==> src/rtl/ras_stack.sv <==
// Return-address stack: circular buffer of DEPTH entries with a registered pop response.
// Optional checkpoint/restore of {tos,count} is enabled by defining RAS_CKPT_EN.
module ras_stack #(
    parameter int XLEN  = 32,
    parameter int DEPTH = 16,
    parameter int AW    = 4
) (
    input  logic            clk,
    input  logic            rst_n,
    input  logic            flush,
    input  logic            req_valid,
    output logic            req_ready,
    input  logic            req_push,
    input  logic            req_pop,
    input  logic [XLEN-1:0] req_addr,
    output logic            rsp_valid,
    output logic            rsp_hit,
    output logic [XLEN-1:0] rsp_addr,
    output logic [AW:0]     count,
    output logic            empty,
    output logic            full,
    output logic            ovf_sticky,
    input  logic            ckpt_save,
    input  logic            ckpt_restore
);

    localparam logic [AW:0]   FULL_CNT = (AW+1)'(DEPTH);
    localparam logic [AW:0]   CNT_ONE  = (AW+1)'(1);
    localparam logic [AW-1:0] PTR_ONE  = (AW)'(1);

    logic [XLEN-1:0] mem_q [DEPTH];

    logic [AW-1:0]   tos_q, tos_d;
    logic [AW:0]     count_q, count_d;
    logic            rsp_valid_q, rsp_valid_d;
    logic            rsp_hit_q, rsp_hit_d;
    logic [XLEN-1:0] rsp_addr_q, rsp_addr_d;
    logic            ovf_q, ovf_d;
    logic            ready_q, ready_d;
    logic            empty_q, empty_d;
    logic            full_q, full_d;

    logic            accept_s;
    logic            restore_s;
    logic [AW-1:0]   top_idx_s;
    logic            wr_en_s;
    logic [AW-1:0]   wr_idx_s;
    logic [XLEN-1:0] wr_data_s;
    logic [AW-1:0]   snap_tos_s;
    logic [AW:0]     snap_cnt_s;

    assign accept_s  = req_valid & ready_q;
    assign top_idx_s = tos_q - PTR_ONE;

`ifdef RAS_CKPT_EN
    logic [AW-1:0] snap_tos_q, snap_tos_d;
    logic [AW:0]   snap_cnt_q, snap_cnt_d;

    assign restore_s  = ckpt_restore;
    assign snap_tos_s = snap_tos_q;
    assign snap_cnt_s = snap_cnt_q;

    // Snapshot captures pre-edge pointers; a same-edge restore leaves it untouched.
    always_comb begin
        snap_tos_d = snap_tos_q;
        snap_cnt_d = snap_cnt_q;
        if (ckpt_save && !ckpt_restore) begin
            snap_tos_d = tos_q;
            snap_cnt_d = count_q;
        end else begin
            snap_tos_d = snap_tos_q;
            snap_cnt_d = snap_cnt_q;
        end
    end

    // Snapshot register.
    always_ff @(posedge clk) begin
        if (!rst_n) begin
            snap_tos_q <= {AW{1'b0}};
            snap_cnt_q <= {(AW+1){1'b0}};
        end else begin
            snap_tos_q <= snap_tos_d;
            snap_cnt_q <= snap_cnt_d;
        end
    end
`else
    logic unused_ckpt_s;

    assign unused_ckpt_s = ckpt_save ^ ckpt_restore;
    assign restore_s     = 1'b0;
    assign snap_tos_s    = {AW{1'b0}};
    assign snap_cnt_s    = {(AW+1){1'b0}};
`endif

    // Next-state: flush beats restore beats the request; memory is read before the same-edge write.
    always_comb begin
        tos_d       = tos_q;
        count_d     = count_q;
        rsp_valid_d = 1'b0;
        rsp_hit_d   = rsp_hit_q;
        rsp_addr_d  = rsp_addr_q;
        ovf_d       = ovf_q;
        ready_d     = 1'b1;
        wr_en_s     = 1'b0;
        wr_idx_s    = tos_q;
        wr_data_s   = req_addr;
        if (flush) begin
            tos_d   = {AW{1'b0}};
            count_d = {(AW+1){1'b0}};
            ovf_d   = 1'b0;
        end else if (restore_s) begin
            tos_d   = snap_tos_s;
            count_d = snap_cnt_s;
            ovf_d   = 1'b0;
            ready_d = 1'b0;
        end else if (accept_s) begin
            case ({req_push, req_pop})
                2'b10: begin
                    wr_en_s = 1'b1;
                    tos_d   = tos_q + PTR_ONE;
                    if (count_q == FULL_CNT) begin
                        ovf_d = 1'b1;
                    end else begin
                        count_d = count_q + CNT_ONE;
                    end
                end
                2'b01: begin
                    rsp_valid_d = 1'b1;
                    if (count_q != {(AW+1){1'b0}}) begin
                        rsp_hit_d  = 1'b1;
                        rsp_addr_d = mem_q[top_idx_s];
                        tos_d      = top_idx_s;
                        count_d    = count_q - CNT_ONE;
                    end else begin
                        rsp_hit_d  = 1'b0;
                        rsp_addr_d = {XLEN{1'b0}};
                    end
                end
                2'b11: begin
                    rsp_valid_d = 1'b1;
                    wr_en_s     = 1'b1;
                    if (count_q != {(AW+1){1'b0}}) begin
                        // Coroutine swap: replace the top entry in place.
                        rsp_hit_d  = 1'b1;
                        rsp_addr_d = mem_q[top_idx_s];
                        wr_idx_s   = top_idx_s;
                    end else begin
                        rsp_hit_d  = 1'b0;
                        rsp_addr_d = {XLEN{1'b0}};
                        tos_d      = tos_q + PTR_ONE;
                        count_d    = CNT_ONE;
                    end
                end
                default: begin
                    tos_d = tos_q;
                end
            endcase
        end else begin
            tos_d = tos_q;
        end
        empty_d = (count_d == {(AW+1){1'b0}});
        full_d  = (count_d == FULL_CNT);
    end

    // Control and response registers.
    always_ff @(posedge clk) begin
        if (!rst_n) begin
            tos_q       <= {AW{1'b0}};
            count_q     <= {(AW+1){1'b0}};
            rsp_valid_q <= 1'b0;
            rsp_hit_q   <= 1'b0;
            rsp_addr_q  <= {XLEN{1'b0}};
            ovf_q       <= 1'b0;
            ready_q     <= 1'b0;
            empty_q     <= 1'b1;
            full_q      <= 1'b0;
        end else begin
            tos_q       <= tos_d;
            count_q     <= count_d;
            rsp_valid_q <= rsp_valid_d;
            rsp_hit_q   <= rsp_hit_d;
            rsp_addr_q  <= rsp_addr_d;
            ovf_q       <= ovf_d;
            ready_q     <= ready_d;
            empty_q     <= empty_d;
            full_q      <= full_d;
        end
    end

    // Entry storage; contents survive flush and reset but become unreachable.
    always_ff @(posedge clk) begin
        if (rst_n && wr_en_s) begin
            mem_q[wr_idx_s] <= wr_data_s;
        end
    end

    assign req_ready  = ready_q;
    assign rsp_valid  = rsp_valid_q;
    assign rsp_hit    = rsp_hit_q;
    assign rsp_addr   = rsp_addr_q;
    assign count      = count_q;
    assign empty      = empty_q;
    assign full       = full_q;
    assign ovf_sticky = ovf_q;

endmodule
==> config.mk <==
export PLATFORM = ihp-sg13g2
export DESIGN_NAME = ras_stack
export DESIGN_NICKNAME = d
export VERILOG_FILES = /design/src/rtl/ras_stack.sv
export SDC_FILE = /design/constraint.sdc
export NUM_CORES = 1
export LEC_CHECK = 0
export ABC_AREA = 1
export BUFFER_PORTS_ARGS = -buffer_cell sg13g2_buf_2
export CORE_ASPECT_RATIO = 1.2
export CORE_MARGIN = 20
export CORE_UTILIZATION = 56
export CTS_CLUSTER_SIZE = 8
export DETAILED_ROUTE_END_ITERATION = 8
export HOLD_SLACK_MARGIN = 0.03
export PLACE_DENSITY = 0.79
export SYNTH_ARGS = -nofsm -noshare
export SYNTH_HDL_FRONTEND = slang
export SYNTH_SLANG_ARGS = --single-unit
==> constraint.sdc <==
create_clock -name clk -period 1.7 [get_ports clk]
set_input_delay 0.34 -clock clk [delete_from_list [all_inputs] [get_ports clk]]
set_output_delay 0.34 -clock clk [all_outputs]
set_load 0.02 [all_outputs]
==> results of run 1 <==
sequential cells by signal, summed over array words and instances (netlist names), 4 cells and up:
register and flops:
count 5, rsp_addr 32, tos_q 4, mem_q 512
path summary, 6_finish.rpt:
kind | start | endpoint | slack, ns | cells past startpoint
setup / recovery | req_ready | mem_q[13][26] | -0.21 | 16
hold reg to reg | mem_q[4][31] | mem_q[4][31] | 0.28 | 2
hold / removal | rst_n | req_ready | 0.12 | 1
setup reg to reg | req_ready | mem_q[13][26] | -0.21 | 16
synthesized netlist by cell type (65+ instances only):
master	number	area, µm²
inv_1	84	457.2
dfrbpq_1	559	27380
o21ai_1	203	1842
buf_2	65	589.7
buf_1	124	899.9
buf_8	113	2665
nand2b_1	75	680.4
a22oi_1	160	1736
nor2_1	66	479.0
nand3_1	546	4953
nand2_1	1165	8455
a21oi_1	97	880.0
placed cells by master, fill, tap and decap left out:
cell,netlist,routed
a21o_1,6,6
a21oi_1,97,94
a21oi_2,2,5
a221oi_1,3,3
a22oi_1,160,160
and2_1,2,2
buf_1,124,224
buf_16,1,211
buf_2,65,195
buf_4,52,42
buf_8,113,184
dfrbpq_1,559,556
dfrbpq_2,0,3
inv_1,84,82
inv_2,2,5
inv_4,1,1
nand2_1,1165,513
nand2_2,8,660
nand2b_1,75,75
nand3_1,546,546
nand3b_1,5,5
nand4_1,10,10
nor2_1,66,56
nor2_2,5,15
nor2b_1,26,26
nor3_1,9,8
nor3_2,0,1
o21ai_1,203,203
or3_1,1,1
tiehi,1,559
xnor2_1,5,5
timing repair:
action,4_1_cts,5_1_grt
resized for setup,89,978
setup buffers,28,51
pin swaps,18,147
endpoints found under the setup margin,545,543
endpoints found under the hold margin,0,0
through the flow:
step | total power, µW | util, % | hold WS, ns | instance area (µm²)
floorplan | 19110 | - | 0.2625 | 56790
global placement | 19500 | 65.07 | 0.2718 | 60580
detailed placement | 19530 | 65.08 | 0.2754 | 60580
CTS | 31770 | 70.64 | 0.05377 | 65750
global route | 32810 | 77.56 | 0.05913 | 72200
finish | 32390 | 77.56 | 0.1190 | 72200
final cells by class:
cell class,instances,share of cell area [%]
Multi-Input combinational cell,2394,30.94
Clock inverter,1,0.007539
Clock buffer,97,6.094
Inverter,87,0.6760
Timing Repair Buffer,759,18.72
Tie cell,559,5.619
Sequential cell,559,37.94
power by group:
part | internal [µW] | switching [µW]
registers | 18200 | 132
logic | 519 | 972
clock network | 8280 | 4320
critical path, cell delays in order (launching register included):
cell	delay, ns
dfrbpq_2	0.19
nand2_2	0.06
inv_4	0.03
nand3b_1	0.14
nor2_2	0.13
nand2_2	0.07
buf_8	0.10
buf_1	0.09
nor2_2	0.07
a21oi_2	0.05
buf_2	0.11
nor2_2	0.09
buf_8	0.11
nand2_2	0.12
buf_8	0.15
buf_8	0.09
o21ai_1	0.14
cells by family (layout without fill, tap and decap cells):
logic type      after synthesis  count (layout)
simple gates               1918            1918
flops                       559             559
compound gates              471             471
buf+inv                     442             944
xor+xnor                      5               5
other cells                   1             559
routing by layer:
metal | GRT usage (%) | up-vias
Metal5 | 0.06815 | -
Metal4 | 1.566 | 227
Metal3 | 21.05 | 3571
Metal2 | 35.80 | 14710
Metal1 | - | 13230
==> Flow_metrics.wiki, run 1 <==
{| class="wikitable"
! Metric !! Value
|-
| Detailed-route wire length per cell || 38.69 µm
|-
| Detailed-route wire length || 172400 µm
|-
| Hpwl dp || 97360 µm
|-
| Latest clock arrival within the worst-skew pair || 0.34 ns
|-
| # placed instances || 4289
|-
| Antenna Diode Count || 0
|-
| Die Width || 320.2 µm
|-
| Violated checks || fanout limit, setup timing
|-
| Layout Skew || 0.007361 ns
|-
| Sum of overflow across all layers after global routing || 0
|-
| Final Max Tran Viols || 0
|-
| Routed Metal2 length || 74410 µm
|-
| Vias per cell || 7.123
|-
| Fill cell total of the finished layout || 2912
|-
| Final worst slack || -0.2061 ns
|-
| Number of violations reported at the end of detailed-routing iteration 0 || 3745
|-
| Post-synthesis share of cell area spent on and, or, nand and nor gates || 28.88%
|-
| Y dimension of the die || 376.2 µm
|-
| Endpoints failing hold || 0
|-
| Power Density || 448.7 nW/µm²
|-
| Root buffer cell || buf_16
|-
| Post-route clock period utilization || 112.1%
|-
| Worst-path maximum fanout || 7
|-
| Critical path start-end classification || reg -> reg
|-
| Tap cells || 0
|-
| Std-Cell Core Area || 93090 µm²
|-
| Synth Warn # || 1
|-
| Actual slew at the worst max-slew pin || 0.2851 ns
|-
| Multi-input logic area || 22340 µm²
|-
| Antenna Violating Nets Remaining || 0
|-
| Count of TritonRoute iterations in the first routing pass || 5
|-
| Reg area || 27390 µm²
|-
| Arrival time reported for the critical path endpoint || 2.08 ns
|-
| Top-level port count || 83
|-
| CTS tree || built
|-
| Vias in the first global route || 25.77k
|-
| Number of non-filler instances in the completed layout || 4456
|-
| Mux share of post-synthesis cell area || 0%
|-
| Initial antenna violation count || 1
|-
| Number of max-fanout violations in the final report || 1
|-
| Leakage power || 2.127 µW
|-
| Combined area of all synthesized cells || 52740 µm²
|-
| Fraction of the yosys area taken by sequential cells || 51.93%
|-
| Mapped Cells || 3396
|-
| Class of the tightest hold or removal check || in -> reg
|-
| Total routing usage reported by global routing || 14.21%
|-
| Cts bufs inserted || 87
|-
| # rows || 88
|-
| Final setup viols || 525
|-
| Flip-flop and latch count after synthesis || 559
|-
| Per-instance average area after synthesis || 15.53 µm²
|-
| Routed length on Metal3 || 64890 µm
|-
| Sum Neg Setup Slack || -48.66 ns
|-
| Startpoint kind of the worst setup timing path || register
|-
| Outcome || finished with violations
|-
| Dpl ws || -0.4640 ns
|-
| Clk sinks || 559
|-
| Total vias in the final route || 31.74k
|-
| Number of unique standard cell types used by synthesis || 29
|-
| Initial core utilization || 56.66%
|-
| Minimum clock period after layout || 1.906 ns
|-
| Share of the synthesized area in compound gates (AO/OA/AOI/OAI) || 8.734%
|-
| Clock tree buffer depth || 3
|-
| MaxCap Viol Count || 0
|-
| Max layer used || Metal5
|-
| Ratio of cells with drive above 1 in the final layout || 29.67%
|-
| Post-detailed-route DRC marker count || 0
|-
| CTS hold repair buffers || 0
|-
| Signed area change from the synthesized netlist to the final layout || 36.88%
|-
| Main combinational cell family by area after synthesis || simple AND/OR/NAND/NOR gates
|-
| Worst setup EP type || register
|-
| Wire length of the first global-routing pass || 197700 µm
|-
| XOR/XNOR Fraction of Synth Area || 0.1376%
|-
| Detailed-routed wire length on Metal4 || 31420 µm
|-
| Required @ worst endpoint || 1.88 ns
|-
| Routability congestion estimate from global placement || 0.5042
|-
| Number of buffer cells added on primary ports || 80
|-
| Largest net degree at the start of global routing || 17
|-
| Htree depth || 4
|-
| Maximum clock frequency || 524.6 MHz
|-
| Post-synth top flop || dfrbpq_1
|-
| Final #Nets || 4487
|-
| Post-CTS clock slew at the launch and capture registers of the worst setup and hold paths || 0.03 ns
|-
| Die footprint || 120400 µm²
|-
| Slew margin rel. || 88.63%
|-
| VDD IR-drop max || 0.01559 V
|-
| RSZ-0062 raised after global routing || true
|}
No activity file was read; power rests on OpenSTA's default activity.
==> run 2, diff against run 1 <==
--- a/config.mk
+++ b/config.mk
@@ -14,6 +14,7 @@
 export DETAILED_ROUTE_END_ITERATION = 8
 export HOLD_SLACK_MARGIN = 0.03
 export PLACE_DENSITY = 0.79
+export RECOVER_POWER = 25
 export SYNTH_ARGS = -nofsm -noshare
 export SYNTH_HDL_FRONTEND = slang
 export SYNTH_SLANG_ARGS = --single-unit
==> constraint.sdc (replaced) <==
create_clock -name clk -period 1.7 [get_ports clk]
set_input_delay 0.34 -clock clk [delete_from_list [all_inputs] [get_ports clk]]
set_output_delay 0.34 -clock clk [all_outputs]
set_load 0.05 [all_outputs]
==> run 2 against run 1 <==
Against the previous run: the run still ends with fanout limit, setup timing unresolved; design area is 1.6% lower; global-route usage is 0.36 points higher; flip-flop and latch count stayed put; total power is 0.24% lower; clock power hardly changed; highest routed layer unchanged; non-clock buffer count is 33 higher; combinational power is 3% lower; maximum frequency is 5.9% lower; worst setup slack worse by 0.12 ns; utilization is 1.3 points lower.
==> Flow_metrics.wiki, run 2 (same netlist as run 1, synthesis figures left out) <==
{| class="wikitable"
! Metric !! Value
|-
| Latest clock arrival within the worst-skew pair || 0.34 ns (about the same)
|-
| Y dimension of the die || 376.2 µm (unchanged)
|-
| Reg area || 27400 µm² (about the same)
|-
| Detailed-routed wire length on Metal4 || 29290 µm (-6.8%)
|-
| Vias per cell || 6.990 (-1.9%)
|-
| Tap cells || 0 (unchanged)
|-
| Std-Cell Core Area || 93090 µm² (unchanged)
|-
| RSZ-0062 raised after global routing || true
|-
| R2r setup slk || -0.32 ns (-0.12 ns)
|-
| Post-detailed-route DRC marker count || 0 (unchanged)
|-
| Required @ worst endpoint || 1.90 ns (+0.02 ns)
|-
| Clock tree buffer depth || 3 (unchanged)
|-
| Worst-path maximum fanout || 8 (+1)
|-
| Sum of overflow across all layers after global routing || 0 (unchanged)
|-
| Critical path start-end classification || reg -> reg
|-
| Power Density || 455.0 nW/µm² (+1.4%)
|-
| Count of TritonRoute iterations in the first routing pass || 8 (+3)
|-
| Routability congestion estimate from global placement || 0.5005 (-0.73%)
|-
| Cell with the largest stage delay on the worst path || dfrbpq_2
|-
| Routed Metal2 length || 74610 µm (+0.26%)
|-
| Actual slew at the worst max-slew pin || 0.3057 ns (+0.02057 ns)
|-
| Slew margin rel. || 87.81% (-0.82 points)
|-
| Die Width || 320.2 µm (unchanged)
|-
| Startpoint kind of the worst setup timing path || register
|-
| Final setup viols || 540 (+2.9%)
|-
| CTS hold repair buffers || 0 (unchanged)
|-
| Hpwl dp || 95910 µm (-1.5%)
|-
| # rows || 88 (unchanged)
|-
| Initial antenna violation count || 2 (+1)
|-
| Total vias in the final route || 31.38k (-1.1%)
|-
| Register with the highest flop count || mem_q
|-
| Ratio of cells with drive above 1 in the final layout || 23.64% (-6.0 points)
|-
| VDD IR-drop max || 0.009535 V (-39%)
|-
| Detailed-route wire length || 168300 µm (-2.4%)
|-
| Routed length on Metal3 || 63350 µm (-2.4%)
|-
| Arrival time reported for the critical path endpoint || 2.23 ns (+0.15 ns)
|-
| # placed instances || 4304 (+0.35%)
|-
| Final worst slack || -0.3246 ns (-0.1185 ns)
|-
| Top-level port count || 83 (unchanged)
|-
| R2r startpoint || req_ready
|-
| Total stage count of the critical path || 16 (unchanged)
|-
| Leakage power || 2.130 µW (+0.12%)
|-
| Number of max-fanout violations in the final report || 1 (unchanged)
|-
| Number of violations reported at the end of detailed-routing iteration 0 || 3805 (+1.6%)
|-
| Maximum clock frequency || 493.9 MHz (-5.9%)
|-
| Cts bufs inserted || 87 (unchanged)
|-
| Post-route clock period utilization || 119.1% (+7.0 points)
|-
| Root buffer cell || buf_16
|-
| Most frequent standard cell in the layout excluding fill and tap cells || nand2_1
|-
| Layout Skew || 0.01066 ns (+0.003301 ns)
|-
| Final #Nets || 4520 (+0.74%)
|-
| Multi-input logic area || 21450 µm² (-4.0%)
|-
| Signed area change from the synthesized netlist to the final layout || 34.64%
|-
| Number of non-filler instances in the completed layout || 4490 (+0.76%)
|-
| Crit-path leading delay family || simple AND/OR/NAND/NOR gates
|-
| Endpoints failing hold || 0 (unchanged)
|-
| Class of the tightest hold or removal check || in -> reg
|-
| Die footprint || 120400 µm² (unchanged)
|-
| MaxCap Viol Count || 0 (unchanged)
|-
| Dpl ws || -0.2833 ns (+0.1807 ns)
|-
| Endpoint of the worst setup timing path || mem_q[4][12]
|-
| Violated checks || fanout limit, setup timing
|-
| Worst setup EP type || register
|-
| Worst reg2reg path endpoint || mem_q[4][12]
|-
| Total routing usage reported by global routing || 14.58% (+0.36 points)
|-
| Wire length of the first global-routing pass || 203300 µm (+2.8%)
|-
| Vias in the first global route || 26.56k (+3.1%)
|-
| Minimum clock period after layout || 2.025 ns (+0.1185 ns)
|-
| Number of buffer and inverter instances along the worst setup path || 7 (unchanged)
|-
| Outcome || finished with violations
|-
| Largest net degree at the start of global routing || 17 (unchanged)
|-
| Max FFs per register || 512 (unchanged)
|-
| Htree depth || 4 (unchanged)
|-
| Clk sinks || 559 (unchanged)
|-
| Largest stage delay, worst path || 0.20 ns (about the same)
|-
| CTS tree || built
|-
| Initial core utilization || 56.66% (unchanged)
|-
| Antenna Violating Nets Remaining || 0 (unchanged)
|-
| Depth of the most critical reg-to-reg path || 16 (unchanged)
|-
| Critical path origin || req_ready
|-
| Commonest cells after routing, fill and taps aside || 765 x nand2_1, 559 x tiehi, 553 x dfrbpq_1, 546 x nand3_1, 408 x nand2_2
|-
| Final Max Tran Viols || 0 (unchanged)
|-
| Post-CTS clock slew at the launch and capture registers of the worst setup and hold paths || 0.02 ns (about the same)
|-
| Post-Route Utilization || 76.29% (-1.3 points)
|-
| Critical-path cell list || nand2_2, inv_4, nand3b_1, nor2_2, nand2_2, buf_1, xnor2_1, inv_2, nor2_2, buf_8, buf_1, nand2_2, buf_1, buf_8, nand2_1, nand2_1
|-
| Detailed-route wire length per cell || 37.49 µm (-3.1%)
|-
| Number of buffer cells added on primary ports || 80 (unchanged)
|-
| Fill cell total of the finished layout || 3133 (+7.6%)
|}
run 2: changes by cell type in the layout (fill, tap and decap cells not counted), moves of 4 or more:
| cell | before | now |
|---|---|---|
| buf_1 | 224 | 274 |
| buf_16 | 211 | 194 |
| buf_2 | 195 | 182 |
| buf_4 | 42 | 51 |
| buf_8 | 184 | 188 |
| nand2_1 | 513 | 765 |
| nand2_2 | 660 | 408 |
run 2: final cells by class:
class | count | share of cell area (%)
clock buffer | 97 | 6.196
timing repair buffer | 792 | 18.61
antenna | 1 | 0.007665
clock inverter | 1 | 0.007665
inverter | 87 | 0.6873
sequential | 559 | 38.58
multi-input combinational | 2394 | 30.20
tie | 559 | 5.713
run 2: how the worst min path moves through the flow:
| stage | start | to | slack [ns] | cells past startpoint |
|---|---|---|---|---|
| finish | rst_n | req_ready | 0.11 | 1 |
| detailed placement | mem_q[10][26] | mem_q[10][26] | 0.28 | 2 |
| global route | rst_n | req_ready | 0.04 | 1 |
| CTS | rst_n | req_ready | 0.05 | 1 |
| global placement | mem_q[4][28] | mem_q[4][28] | 0.27 | 2 |
| floorplan | mem_q[0][13] | mem_q[0][13] | 0.26 | 2 |
run 2: stage by stage:
| step | hold slack [ns] | total power [µW] | setup TNS (ns) | instance area [µm²] |
|---|---|---|---|---|
| floorplan | 0.2625 | 19120 | -0.1125 | 56800 |
| global placement | 0.2717 | 19480 | -85.19 | 60520 |
| detailed placement | 0.2773 | 19510 | -109.14 | 60540 |
| CTS | 0.05286 | 31760 | -2.890 | 66990 |
| global route | 0.03966 | 32750 | -151.80 | 71020 |
| finish | 0.1131 | 32310 | -106.71 | 71020 |
run 2: where the power goes:
| part | total [µW] | switching [µW] | internal [µW] |
|---|---|---|---|
| Sequential | 18300 | 113 | 18200 |
| Clock | 12600 | 4310 | 8280 |
| Combinational | 1440 | 954 | 484 |
| Total | 32300 | 5380 | 26900 |
run 2: worst register-to-register path, delay by kind of cell (launching register included):
| kind | cells | stage delay, ns |
|---|---|---|
| buffers and inverters | 7 | 0.72 |
| xor gates and xnor gates | 1 | 0.16 |
| and+or+nand+nor | 8 | 0.82 |
| DFF | 1 | 0.20 |
run 2: what timing repair did:
action                                  CTS  global route
hold endpoints to repair                  0             0
setup buffers                            52            49
endpoints found under the setup margin  540           550
pin swaps                                29            79
cloned                                    0             0
resized for setup                       240           538
run 2: layer usage:
layer	share of wire [%]	global-route usage, %
Metal2	44	37.08
Metal5	0.65	0.1789
Metal4	17	1.696
Metal3	38	21.12
